[config.mk]
export PLATFORM = ihp-sg13g2
export DESIGN_NAME = sint_diver
export DESIGN_NICKNAME = d
export VERILOG_FILES = /design/src/rtl/sint_diver.sv
export SDC_FILE = /design/constraint.sdc
export NUM_CORES = 1
export LEC_CHECK = 0
export ABC_CLOCK_PERIOD_IN_PS = 5900
export BUFFER_PORTS_ARGS = -buffer_cell sg13g2_buf_2
export CAP_MARGIN = 20
export CORE_MARGIN = 24
export CORE_UTILIZATION = 40
export CTS_CLUSTER_DIAMETER = 100
export CTS_CLUSTER_SIZE = 6
export DETAILED_ROUTE_END_ITERATION = 7
export PLACE_DENSITY = 0.68
export SYNTH_ARGS = -nofsm -noshare
export SYNTH_HDL_FRONTEND = slang
export SYNTH_SLANG_ARGS = --single-unit
[constraint.sdc]
create_clock -name clk -period 5.9 [get_ports clk]
set_input_delay 0.885 -clock clk [delete_from_list [all_inputs] [get_ports clk]]
set_output_delay 0.885 -clock clk [all_outputs]
set_load 0.1 [all_outputs]
[src/rtl/sint_diver.sv]
// sint_diver: iterative signed/unsigned integer divider.
// One restoring-division step per clock, start/busy/done handshake.
module sint_diver #(
    parameter int WIDTH = 32
) (
    input  logic             clk,
    input  logic             rst_n,
    input  logic             start,
    input  logic             is_signed,
    input  logic [WIDTH-1:0] dividend,
    input  logic [WIDTH-1:0] divisor,
    output logic             busy,
    output logic             done,
    output logic [WIDTH-1:0] quotient,
    output logic [WIDTH-1:0] remainder,
    output logic             div_zero
);

    localparam int CW = $clog2(WIDTH + 1);

    typedef enum logic [1:0] {
        IDLE = 2'd0,
        CALC = 2'd1,
        FIX  = 2'd2
    } state_t;

    state_t           state_q;
    logic [CW-1:0]    cnt_q;
    logic             sgn_q;
    logic             neg_dvd_q;
    logic             neg_dvs_q;
    logic [WIDTH-1:0] dvd_raw_q;
    logic [WIDTH-1:0] dvs_mag_q;
    logic [WIDTH-1:0] rem_q;
    logic [WIDTH-1:0] quo_q;
    logic             done_q;
    logic [WIDTH-1:0] quotient_q;
    logic [WIDTH-1:0] remainder_q;
    logic             div_zero_q;

    logic [WIDTH-1:0] dvd_mag_d;
    logic [WIDTH-1:0] dvs_mag_d;
    logic [WIDTH:0]   shifted_d;
    logic [WIDTH:0]   trial_d;
    logic [WIDTH-1:0] q_fix_d;
    logic [WIDTH-1:0] r_fix_d;

    // Operand magnitudes, restoring step and sign fix-up values.
    always_comb begin
        dvd_mag_d = dividend;
        dvs_mag_d = divisor;
        if (is_signed && dividend[WIDTH-1]) dvd_mag_d = -dividend;
        if (is_signed && divisor[WIDTH-1])  dvs_mag_d = -divisor;
        shifted_d = {rem_q, quo_q[WIDTH-1]};
        trial_d   = shifted_d - {1'b0, dvs_mag_q};
        q_fix_d   = (neg_dvd_q ^ neg_dvs_q) ? -quo_q : quo_q;
        r_fix_d   = neg_dvd_q ? -rem_q : rem_q;
    end

    // Control FSM, datapath registers and registered results.
    always_ff @(posedge clk) begin
        if (!rst_n) begin
            state_q     <= IDLE;
            cnt_q       <= '0;
            sgn_q       <= 1'b0;
            neg_dvd_q   <= 1'b0;
            neg_dvs_q   <= 1'b0;
            dvd_raw_q   <= '0;
            dvs_mag_q   <= '0;
            rem_q       <= '0;
            quo_q       <= '0;
            done_q      <= 1'b0;
            quotient_q  <= '0;
            remainder_q <= '0;
            div_zero_q  <= 1'b0;
        end else begin
            done_q <= 1'b0;
            unique case (state_q)
                IDLE: begin
                    if (start) begin
                        sgn_q     <= is_signed;
                        neg_dvd_q <= is_signed & dividend[WIDTH-1];
                        neg_dvs_q <= is_signed & divisor[WIDTH-1];
                        dvd_raw_q <= dividend;
                        dvs_mag_q <= dvs_mag_d;
                        quo_q     <= dvd_mag_d;
                        rem_q     <= '0;
                        cnt_q     <= CW'(WIDTH);
                        state_q   <= CALC;
                    end
                end
                CALC: begin
                    if (!trial_d[WIDTH]) begin
                        rem_q <= trial_d[WIDTH-1:0];
                        quo_q <= {quo_q[WIDTH-2:0], 1'b1};
                    end else begin
                        rem_q <= shifted_d[WIDTH-1:0];
                        quo_q <= {quo_q[WIDTH-2:0], 1'b0};
                    end
                    cnt_q <= cnt_q - CW'(1);
                    if (cnt_q == CW'(1)) state_q <= FIX;
                end
                FIX: begin
                    done_q  <= 1'b1;
                    state_q <= IDLE;
                    if (dvs_mag_q == '0) begin
                        quotient_q  <= '1;
                        remainder_q <= dvd_raw_q;
                        div_zero_q  <= 1'b1;
                    end else begin
                        quotient_q  <= q_fix_d;
                        remainder_q <= r_fix_d;
                        div_zero_q  <= 1'b0;
                    end
                end
                default: state_q <= IDLE;
            endcase
        end
    end

    assign busy      = (state_q == CALC) || (state_q == FIX);
    assign done      = done_q;
    assign quotient  = quotient_q;
    assign remainder = remainder_q;
    assign div_zero  = div_zero_q;

endmodule

==> results of run 1 <==
-- worst max-delay path, delay by kind of cell, from the launching register on --
| family | cells | cell delay [ns] |
|---|---|---|
| flip-flops | 1 | 0.27 |
| AO/OA/AOI/OAI | 4 | 0.53 |
| XOR/XNOR | 1 | 0.11 |
| buffers and inverters | 4 | 0.85 |
| AND/OR/NAND/NOR | 7 | 1.24 |
-- routing by layer --
layer | wire, um | GRT usage, %
Metal3 | 25200 | 13.2
Metal2 | 29500 | 20.1
Metal5 | 36 | 0
Metal4 | 1660 | 0.144
-- worst paths after layout --
path / from / to / slack [ns] / depth (start not counted)
worst max-delay path: rem_q[3]$_SDFFE_PN0P_ / rem_q[6]$_SDFFE_PN0P_ / 2.77 / 16
worst min-delay path: remainder[16]$_SDFFE_PN0P_ / remainder[16]$_SDFFE_PN0P_ / 0.29 / 2
worst min register to register: remainder[16]$_SDFFE_PN0P_ / remainder[16]$_SDFFE_PN0P_ / 0.29 / 2
worst max register to register: rem_q[3]$_SDFFE_PN0P_ / rem_q[6]$_SDFFE_PN0P_ / 2.77 / 16
-- Yosys cell counts (18+ instances only) --
| cell type | n | area, um^2 |
|---|---|---|
| a21oi_1 | 179 | 1620 |
| or2_1 | 18 | 163 |
| nor2b_1 | 31 | 281 |
| nand3_1 | 41 | 372 |
| a221oi_1 | 23 | 334 |
| dfrbpq_1 | 204 | 9990 |
| xor2_1 | 48 | 697 |
| a22oi_1 | 41 | 445 |
| buf_1 | 195 | 1420 |
| xnor2_1 | 138 | 2000 |
| buf_2 | 30 | 272 |
| nand2_1 | 265 | 1920 |
| and2_1 | 23 | 209 |
| nand2b_1 | 32 | 290 |
| o21ai_1 | 166 | 1510 |
| inv_1 | 69 | 376 |
| nand4_1 | 21 | 229 |
| nor4_1 | 23 | 250 |
| nor3_1 | 47 | 426 |
| nor2_1 | 162 | 1180 |
-- power groups by stage --
stage	Sequential (mW)	Combinational, mW	Clock (mW)
6_report	2.00	0.431	1.59
5_1_grt	2.01	0.480	1.66
2_1_floorplan	1.98	0.365	0
3_3_place_gp	2.02	0.415	0
4_1_cts	2.00	0.425	1.60
3_5_place_dp	2.02	0.422	0
-- state kept, by name, indices dropped and copies added (netlist names) --
signal     flops
done           1
dvs_mag_q     32
neg_dvs_q      1
quotient      32
dvd_raw_q     32
neg_dvd_q      1
remainder     32
rem_q         32
div_zero       1
cnt_q          6
state_q        2
quo_q         32
-- through the flow --
step	hold slack [ns]	util (%)	cell area [um^2]
finish	0.293	46.9	28900
floorplan	0.277	-	26700
global route	0.314	46.9	28900
CTS	0.299	46.9	28900
detailed placement	0.292	43.6	26900
global placement	0.285	43.6	26900
-- cell type report --
type,count,area share [%]
Timing Repair Buffer,265,7.49
Inverter,69,1.30
Multi-Input combinational cell,1318,44.4
Clock buffer,49,7.01
Clock inverter,4,0.0878
Sequential cell,204,34.6
Tie cell,204,5.12
-- kinds of logic after synthesis --
kind of cell | share of synthesized area (%)
AND/OR/NAND/NOR | 23.7
AO/OA/AOI/OAI | 15.9
buffers and inverters | 9.42
flip-flops | 39.6
XOR/XNOR | 10.7
multiplexers | 0.575
other | 0.0288
==> impl_metrics.json, run 1 <==
{
  "clockBufferDepth": 3,
  "first_global_vias": 12700,
  "firstDrtPassIters": 5,
  "grt_use_total_pct": 8.19,
  "finalNonFillerCells": 2113,
  "nets": 2174,
  "cts_resized": 0,
  "cp_slowest_cell": "dfrbpq_1",
  "cts_root_buf": "buf_8",
  "cts.htree.levels": 3,
  "intPower_mw": 3.21,
  "path_class": "reg2reg",
  "finalSetupTns_ns": 0,
  "die_w_um": 299,
  "n_antenna_cell": 0,
  "cp-end-kind": "flip-flop",
  "p_total_mw": 4.02,
  "yosysSeqAreaShare_pct": 39.6,
  "place_inst": 2060,
  "crit_path_start_kind": "flip-flop",
  "final_common_cell": "nand2_1",
  "grt_pass1_wl_um": 86800,
  "finalWorstSetupSlack_ns": 2.77,
  "drv_slew": 0,
  "final_cell_mix": "nand2_1 (265), dfrbpq_1 (204), tiehi (204)",
  "fin_worst_skew_ns": 0.00752,
  "grt_max_degree": 9,
  "synth-seq-cells": 204,
  "vias_per_cell": 5.96,
  "drc": 0,
  "cts_buffers": 44,
  "antenna_found_initial": 0,
  "gp_congestion": 0.538,
  "dieArea_mm2": 0.0895,
  "die_h_um": 299,
  "finalSetupViolations": 0,
  "path_common_cell": "buf_1",
  "syn_to_final_growth_pct": 14.6,
  "drt_iter0_markers": 880,
  "clock_power_share_pct": 39.5,
  "row_count": 65,
  "seqCellArea_mm2": 0.00999,
  "dp_hpwl_um": 45400,
  "start_util_pct": 40.9,
  "insertion_delay_ns": 0.31,
  "cp_cell_sequence": "nor2b_1 > a21oi_1 > o21ai_1 > nand3_1 > nand4_1 > buf_1 > a221oi_1 > nor4_2 > or3_1 > and4_1 > buf_1 > buf_1 > buf_1 > nor2_1 > xnor2_1 > o21ai_1",
  "cts.clk_slew.worst_paths_ns": 0.02,
  "ys.flop_type": "dfrbpq_1",
  "port_buffers": 134,
  "cts_hold_buffers": 0,
  "power_density_mw_per_mm2": 139,
  "clock_sinks": 204,
  "ir_worst_vdd_uv": 9780,
  "syn_inst": 1834,
  "status": "finished clean",
  "rsz0062_at_grt": "no",
  "fin_crit_sh_pct": 53.0,
  "maxSlewHeadroom_pct": 77.4,
  "cap_viol_max_count": 0,
  "ant_nets": 0,
  "drive_gt1_share_pct": 9.32,
  "cp.required_ns": 6.07,
  "drv_fanout": 0,
  "fmax_ghz": 0.320,
  "mappedNetlistArea_mm2": 0.0252,
  "avgRoutedWirePerCell_um": 26.7,
  "combPwrFrac_pct": 10.7,
  "crit_path_max_incr_delay_ns": 0.27,
  "yosysWarnings": 1,
  "worstMarginPinSlew_ns": 0.566,
  "multiInputGateArea_mm2": 0.0128,
  "post-place-ws_ns": 2.60,
  "fp.coreArea_mm2": 0.0617,
  "boundaryPins": 135,
  "hold_violations": 0,
  "leakage_nw": 2170,
  "switchingPower_mw": 0.812,
  "synth.distinct_cells": 33,
  "postCtsSetupBuffers": 0,
  "vias": 12600,
  "n_tap_cell": 0,
  "nFillCells": 3786,
  "min_period_ns": 3.13,
  "syn_avg_cell_area_um2": 13.8,
  "cts_tree": "done",
  "drt_wl_total_um": 56400,
  "overflow": 0,
  "seq_power_share_pct": 49.8,
  "crit_fanout": 8,
  "hp-class": "reg2reg",
  "arrival_ns": 3.30,
  "switching_share_pct": 20.2
}
Note: power is estimated with default switching activity, not from simulation.
==> run 2, diff against run 1 <==
--- a/config.mk
+++ b/config.mk
@@ -5,7 +5,7 @@
 export SDC_FILE = /design/constraint.sdc
 export NUM_CORES = 1
 export LEC_CHECK = 0
-export ABC_CLOCK_PERIOD_IN_PS = 5900
+export ABC_CLOCK_PERIOD_IN_PS = 3060
 export BUFFER_PORTS_ARGS = -buffer_cell sg13g2_buf_2
 export CAP_MARGIN = 20
 export CORE_MARGIN = 24
==> constraint.sdc (replaced) <==
create_clock -name clk -period 3.06 [get_ports clk]
set_input_delay 0.459 -clock clk [delete_from_list [all_inputs] [get_ports clk]]
set_output_delay 0.459 -clock clk [all_outputs]
set_load 0.1 [all_outputs]
==> run 2 against run 1 <==
Count of clock-buffer cells in the layout up 1. Via count up 0.56%. Setup slack worse by 2.4 ns. Non-clock buffer count up 17. Utilization up 0.25 points. Global-route usage up 0.074 points. Routed wire length about the same. Final cell count up 0.76%. Sequential cell count unchanged. Critical endpoint is now rem_q[9]$_SDFFE_PN0P_. Largest cell class unchanged. Largest power group unchanged. Sequential power up 93%. Register-to-register slack worse by 2.4 ns.
==> impl_metrics.json, run 2 (synthesized netlist as in run 1, its figures left out) <==
{
  "gp_congestion": 0.537,
  "cts.htree.levels": 3,
  "cp.required_ns": 3.23,
  "path_class": "reg2reg",
  "finalSetupTns_ns": 0,
  "drc": 0,
  "ant_nets": 0,
  "min_period_ns": 2.73,
  "postCtsSetupBuffers": 0,
  "drt_wl_total_um": 56400,
  "power_density_mw_per_mm2": 268,
  "finalWorstSetupSlack_ns": 0.326,
  "critPathLaunch": "rem_q[3]$_SDFFE_PN0P_",
  "finalSetupViolations": 0,
  "r2r_start": "rem_q[3]$_SDFFE_PN0P_",
  "insertion_delay_ns": 0.31,
  "cts_resized": 0,
  "fp.coreArea_mm2": 0.0617,
  "avgRoutedWirePerCell_um": 26.5,
  "min_from": "remainder[8]$_SDFFE_PN0P_",
  "status": "finished clean",
  "clockBufferDepth": 3,
  "cp-end-kind": "flip-flop",
  "grt_use_total_pct": 8.26,
  "fin_worst_skew_ns": 0.0116,
  "start_util_pct": 40.9,
  "first_global_vias": 12900,
  "row_count": 65,
  "cts_tree": "done",
  "crit_fanout": 8,
  "ir_worst_vdd_uv": 8330,
  "final_common_cell": "nand2_1",
  "fin_util_pct": 47.1,
  "vias_per_cell": 5.95,
  "drv_fanout": 0,
  "vias": 12700,
  "arrival_ns": 2.90,
  "worstMarginPinSlew_ns": 0.484,
  "nFillCells": 3712,
  "n_tap_cell": 0,
  "drt_iter0_markers": 704,
  "nets": 2191,
  "cts_root_buf": "buf_8",
  "antenna_found_initial": 0,
  "hold_violations": 0,
  "dp_hpwl_um": 45400,
  "post-place-ws_ns": 0.343,
  "drv_slew": 0,
  "cts.clk_slew.worst_paths_ns": 0.02,
  "grt_pass1_wl_um": 87600,
  "grt_max_degree": 9,
  "clock_sinks": 204,
  "dieArea_mm2": 0.0895,
  "maxSlewHeadroom_pct": 80.7,
  "boundaryPins": 135,
  "rsz0062_at_grt": "no",
  "cts_hold_buffers": 0,
  "leakage_nw": 2170,
  "overflow": 0,
  "fmax_ghz": 0.366,
  "drive_gt1_share_pct": 9.35,
  "crit_path_start_kind": "flip-flop",
  "finalNonFillerCells": 2129,
  "p_total_mw": 7.79,
  "place_inst": 2077,
  "fin_crit_sh_pct": 89.4,
  "n_antenna_cell": 0,
  "die_w_um": 299,
  "port_buffers": 134,
  "final_cell_mix": "nand2_1 (265), dfrbpq_1 (204), tiehi (204)",
  "hp-class": "reg2reg",
  "firstDrtPassIters": 5,
  "cts_buffers": 44,
  "die_h_um": 299,
  "syn_to_final_growth_pct": 15.2,
  "cap_viol_max_count": 0
}
## run 2: worst max-delay path, stage by stage, from the launching register on
cell and delay [ns]:
dfrbpq_1 0.27, nor2b_1 0.26, a21oi_1 0.13, o21ai_1 0.15, nand3_1 0.19, nand4_1 0.20
a221oi_1 0.17, nor4_2 0.27, or3_1 0.17, and4_1 0.26, buf_1 0.23, nor2_1 0.09
xnor2_1 0.10, o21ai_1 0.11
## run 2: final timing paths
kind / end / slack [ns] / depth (start not counted)
min reg2reg: remainder[8]$_SDFFE_PN0P_ / 0.30 / 2
min: remainder[8]$_SDFFE_PN0P_ / 0.30 / 2
max: rem_q[9]$_SDFFE_PN0P_ / 0.33 / 13
max reg2reg: rem_q[9]$_SDFFE_PN0P_ / 0.33 / 13
## run 2: metrics by stage
| step | hold WS [ns] | area, um^2 |
|---|---|---|
| finish | 0.295 | 29100 |
| detailed placement | 0.288 | 27000 |
| global placement | 0.284 | 27000 |
| CTS | 0.295 | 29100 |
| global route | 0.313 | 29100 |
| floorplan | 0.277 | 26700 |
## run 2: area by class of cell
| class | count | area [um^2] | area share (%) |
|---|---|---|---|
| clock buffers | 50 | 2050 | 7.05 |
| clock inverters | 2 | 12.7 | 0.0437 |
| inverters | 69 | 376 | 1.29 |
| multi-input cells | 1318 | 12800 | 44.2 |
| flip-flops and latches | 204 | 9990 | 34.4 |
| tie cells | 204 | 1480 | 5.09 |
| repair buffers | 282 | 2310 | 7.94 |
## run 2: power breakdown
group          total (mW)  switching, mW  internal (mW)
Sequential           3.86         0.0929           3.76
Combinational       0.845          0.520          0.324
Clock                3.09          0.961           2.13
## run 2: per-layer routing
layer	routed length (um)	part of all wire, %	vias up	track usage, %
Metal5	93	0.16	-	0
Metal4	2190	3.9	10	0.326
Metal3	25100	45	297	13.2
Metal2	29000	51	5769	20.3
Metal1	-	-	6587	-
==> run 3, diff against run 2 <==
==> config.mk (replaced) <==
export PLATFORM = ihp-sg13g2
export DESIGN_NAME = sint_diver
export DESIGN_NICKNAME = d
export VERILOG_FILES = /design/src/rtl/sint_diver.sv
export SDC_FILE = /design/constraint.sdc
export NUM_CORES = 1
export LEC_CHECK = 0
export BUFFER_PORTS_ARGS = -buffer_cell sg13g2_buf_2
export CAP_MARGIN = 20
export CELL_PAD_IN_SITES_DETAIL_PLACEMENT = 0
export CELL_PAD_IN_SITES_GLOBAL_PLACEMENT = 2
export CORE_MARGIN = 24
export CORE_UTILIZATION = 39
export CTS_CLUSTER_DIAMETER = 100
export CTS_CLUSTER_SIZE = 6
export DETAILED_ROUTE_END_ITERATION = 7
export PLACE_DENSITY = 0.93
export SYNTH_ARGS = -nofsm -noshare
export SYNTH_HDL_FRONTEND = slang
export SYNTH_SLANG_ARGS = --single-unit
==> constraint.sdc (replaced) <==
create_clock -name clk -period 2.6 [get_ports clk]
set_input_delay 0.39 -clock clk [delete_from_list [all_inputs] [get_ports clk]]
set_output_delay 0.39 -clock clk [all_outputs]
set_load 0.1 [all_outputs]
==> run 3 against run 2 <==
Sequential power rose by 17%. Final cell count rose by 2.3%. Critical path type unchanged. Non-clock buffer count rose by 49. Global-route usage rose by 0.060 points. Largest power group unchanged. Total power rose by 18%. Hold slack got worse by 0.012 ns. Utilization fell by 0.58 points.
==> impl_metrics.json, run 3 (synthesized netlist as in run 1, its figures left out) <==
{
  "cp.required_ns": 2.78,
  "firstDrtPassIters": 5,
  "cts.htree.levels": 3,
  "final_cell_mix": "nand2_1 (265), tiehi (204), dfrbpq_1 (201)",
  "final_common_cell": "nand2_1",
  "min_period_ns": 2.43,
  "fin_crit_sh_pct": 93.4,
  "dieArea_mm2": 0.0914,
  "boundaryPins": 135,
  "syn_to_final_growth_pct": 16.9,
  "post-place-ws_ns": 0.0570,
  "drt-metal2-wl_um": 31100,
  "grt_pass1_wl_um": 89200,
  "grt_use_total_pct": 8.32,
  "crit_path_max_incr_delay_ns": 0.28,
  "cp-end-kind": "flip-flop",
  "power_density_mw_per_mm2": 312,
  "holdPathStages": 3,
  "fin_util_pct": 46.6,
  "clockBufferDepth": 3,
  "drv_slew": 0,
  "min_from": "divisor[31]",
  "cts.clk_slew.worst_paths_ns": 0.03,
  "r2r_start": "quo_q[0]$_SDFFE_PN0P_",
  "drt_wl_total_um": 58500,
  "worst_r2r_endpoint": "quotient[31]$_SDFFE_PN0P_",
  "start_util_pct": 39.8,
  "cts_root_buf": "buf_8",
  "insertion_delay_ns": 0.31,
  "fmax_ghz": 0.412,
  "rr_worst_depth": 12,
  "finalWorstSetupSlack_ns": 0.171,
  "drive_gt1_share_pct": 9.83,
  "maxSlewHeadroom_pct": 81.9,
  "n_antenna_cell": 0,
  "hp-class": "in2reg",
  "worstMarginPinSlew_ns": 0.454,
  "crit_path_start_kind": "flip-flop",
  "die_w_um": 302,
  "fp.coreArea_mm2": 0.0633,
  "ir_worst_vdd_uv": 17600,
  "n_tap_cell": 0,
  "drt_iter0_markers": 719,
  "dp_hpwl_um": 47300,
  "cp_slowest_cell": "or4_1",
  "clock_sinks": 204,
  "leakage_nw": 2230,
  "ant_nets": 0,
  "cts_tree": "done",
  "first_global_vias": 13000,
  "arrival_ns": 2.61,
  "avgRoutedWirePerCell_um": 26.9,
  "row_count": 66,
  "gp_congestion": 0.519,
  "r2r_setup_slack_ns": 0.17,
  "cap_viol_max_count": 0,
  "drv_fanout": 0,
  "path_class": "reg2reg",
  "cts_buffers": 44,
  "min_to": "dvs_mag_q[31]$_SDFFE_PN0P_",
  "crit_fanout": 7,
  "nets": 2240,
  "port_buffers": 134,
  "overflow": 0,
  "finalSetupTns_ns": 0,
  "die_h_um": 302,
  "cp_cell_sequence": "nor4_2 > nand4_1 > nor4_2 > nand3_1 > or4_1 > nor4_2 > nand3_1 > nor3_2 > nand3_1 > o21ai_1 > xor2_1 > a21oi_1",
  "dr_wl_metal4_um": 1440,
  "grt_max_degree": 9,
  "drc": 0,
  "finalSetupViolations": 0,
  "fin_worst_skew_ns": 0.0157,
  "rsz0062_at_grt": "yes",
  "antenna_found_initial": 0,
  "vias_per_cell": 5.84,
  "hold_violations": 0,
  "status": "finished clean",
  "vias": 12700,
  "route.metal3.wl_um": 26000,
  "nFillCells": 3929
}
## run 3: cell count changes in the layout (fill, tap and decap cells not counted), sizes merged
cell and delta:
buf +48, inv +1
## run 3: repair_timing
action                     CTS  global route
setup buffers                0             6
hold buffers                 0             0
resized for setup            0             7
setup endpoints to repair    0            23
## run 3: cell type report
| cell class | instances | area, um^2 | area share [%] |
|---|---|---|---|
| timing repair buffer | 331 | 2730 | 9.25 |
| inverter | 69 | 376 | 1.27 |
| sequential | 204 | 10000 | 33.9 |
| multi-input combinational | 1318 | 12900 | 43.6 |
| clock buffer | 49 | 2030 | 6.87 |
| tie | 204 | 1480 | 5.02 |
| clock inverter | 3 | 21.8 | 0.0738 |
## run 3: how the worst max path moves through the flow
stage	slack, ns	endpoint	start
CTS	0.13	quotient[31]$_SDFFE_PN0P_	quo_q[0]$_SDFFE_PN0P_
global route	-0.003	quotient[31]$_SDFFE_PN0P_	quo_q[0]$_SDFFE_PN0P_
floorplan	0.32	quo_q[31]$_SDFFE_PN0P_	dividend[1]
global placement	0.07	quo_q[31]$_SDFFE_PN0P_	dividend[0]
detailed placement	0.06	quo_q[31]$_SDFFE_PN0P_	dividend[0]
finish	0.17	quotient[31]$_SDFFE_PN0P_	quo_q[0]$_SDFFE_PN0P_
## run 3: metal layers
metal   GRT usage, %  vias to the layer above  part of all wire, %
Metal1             -                     6704                    -
Metal2          20.7                     5765                   53
Metal3          13.3                      241                   44
Metal4        0.0708                        0                  2.5
Metal5             0                        -                    0
## run 3: critical path, delay by kind of cell (launching register included)
| kind | cells | cell delay [ns] |
|---|---|---|
| compound gates | 2 | 0.21 |
| flops | 1 | 0.26 |
| simple gates | 9 | 1.70 |
| xor+xnor | 1 | 0.14 |
## run 3: per-stage QoR
step	cell area (um^2)	std cells	power (mW)	hold slack, ns
6_report	29500	2178	9.20	0.283
5_1_grt	29500	2178	9.49	0.248
4_1_cts	29400	2172	9.21	0.247
3_5_place_dp	27400	2120	5.59	0.291
3_3_place_gp	27400	2120	5.57	0.290
2_1_floorplan	26700	2037	5.33	0.277
## run 3: where the power goes
group | internal (mW) | total (mW) | switching, mW
clock network | 2.48 | 3.63 | 1.14
registers | 4.43 | 4.53 | 0.100
logic | 0.410 | 1.05 | 0.636
total | 7.32 | 9.20 | 1.88
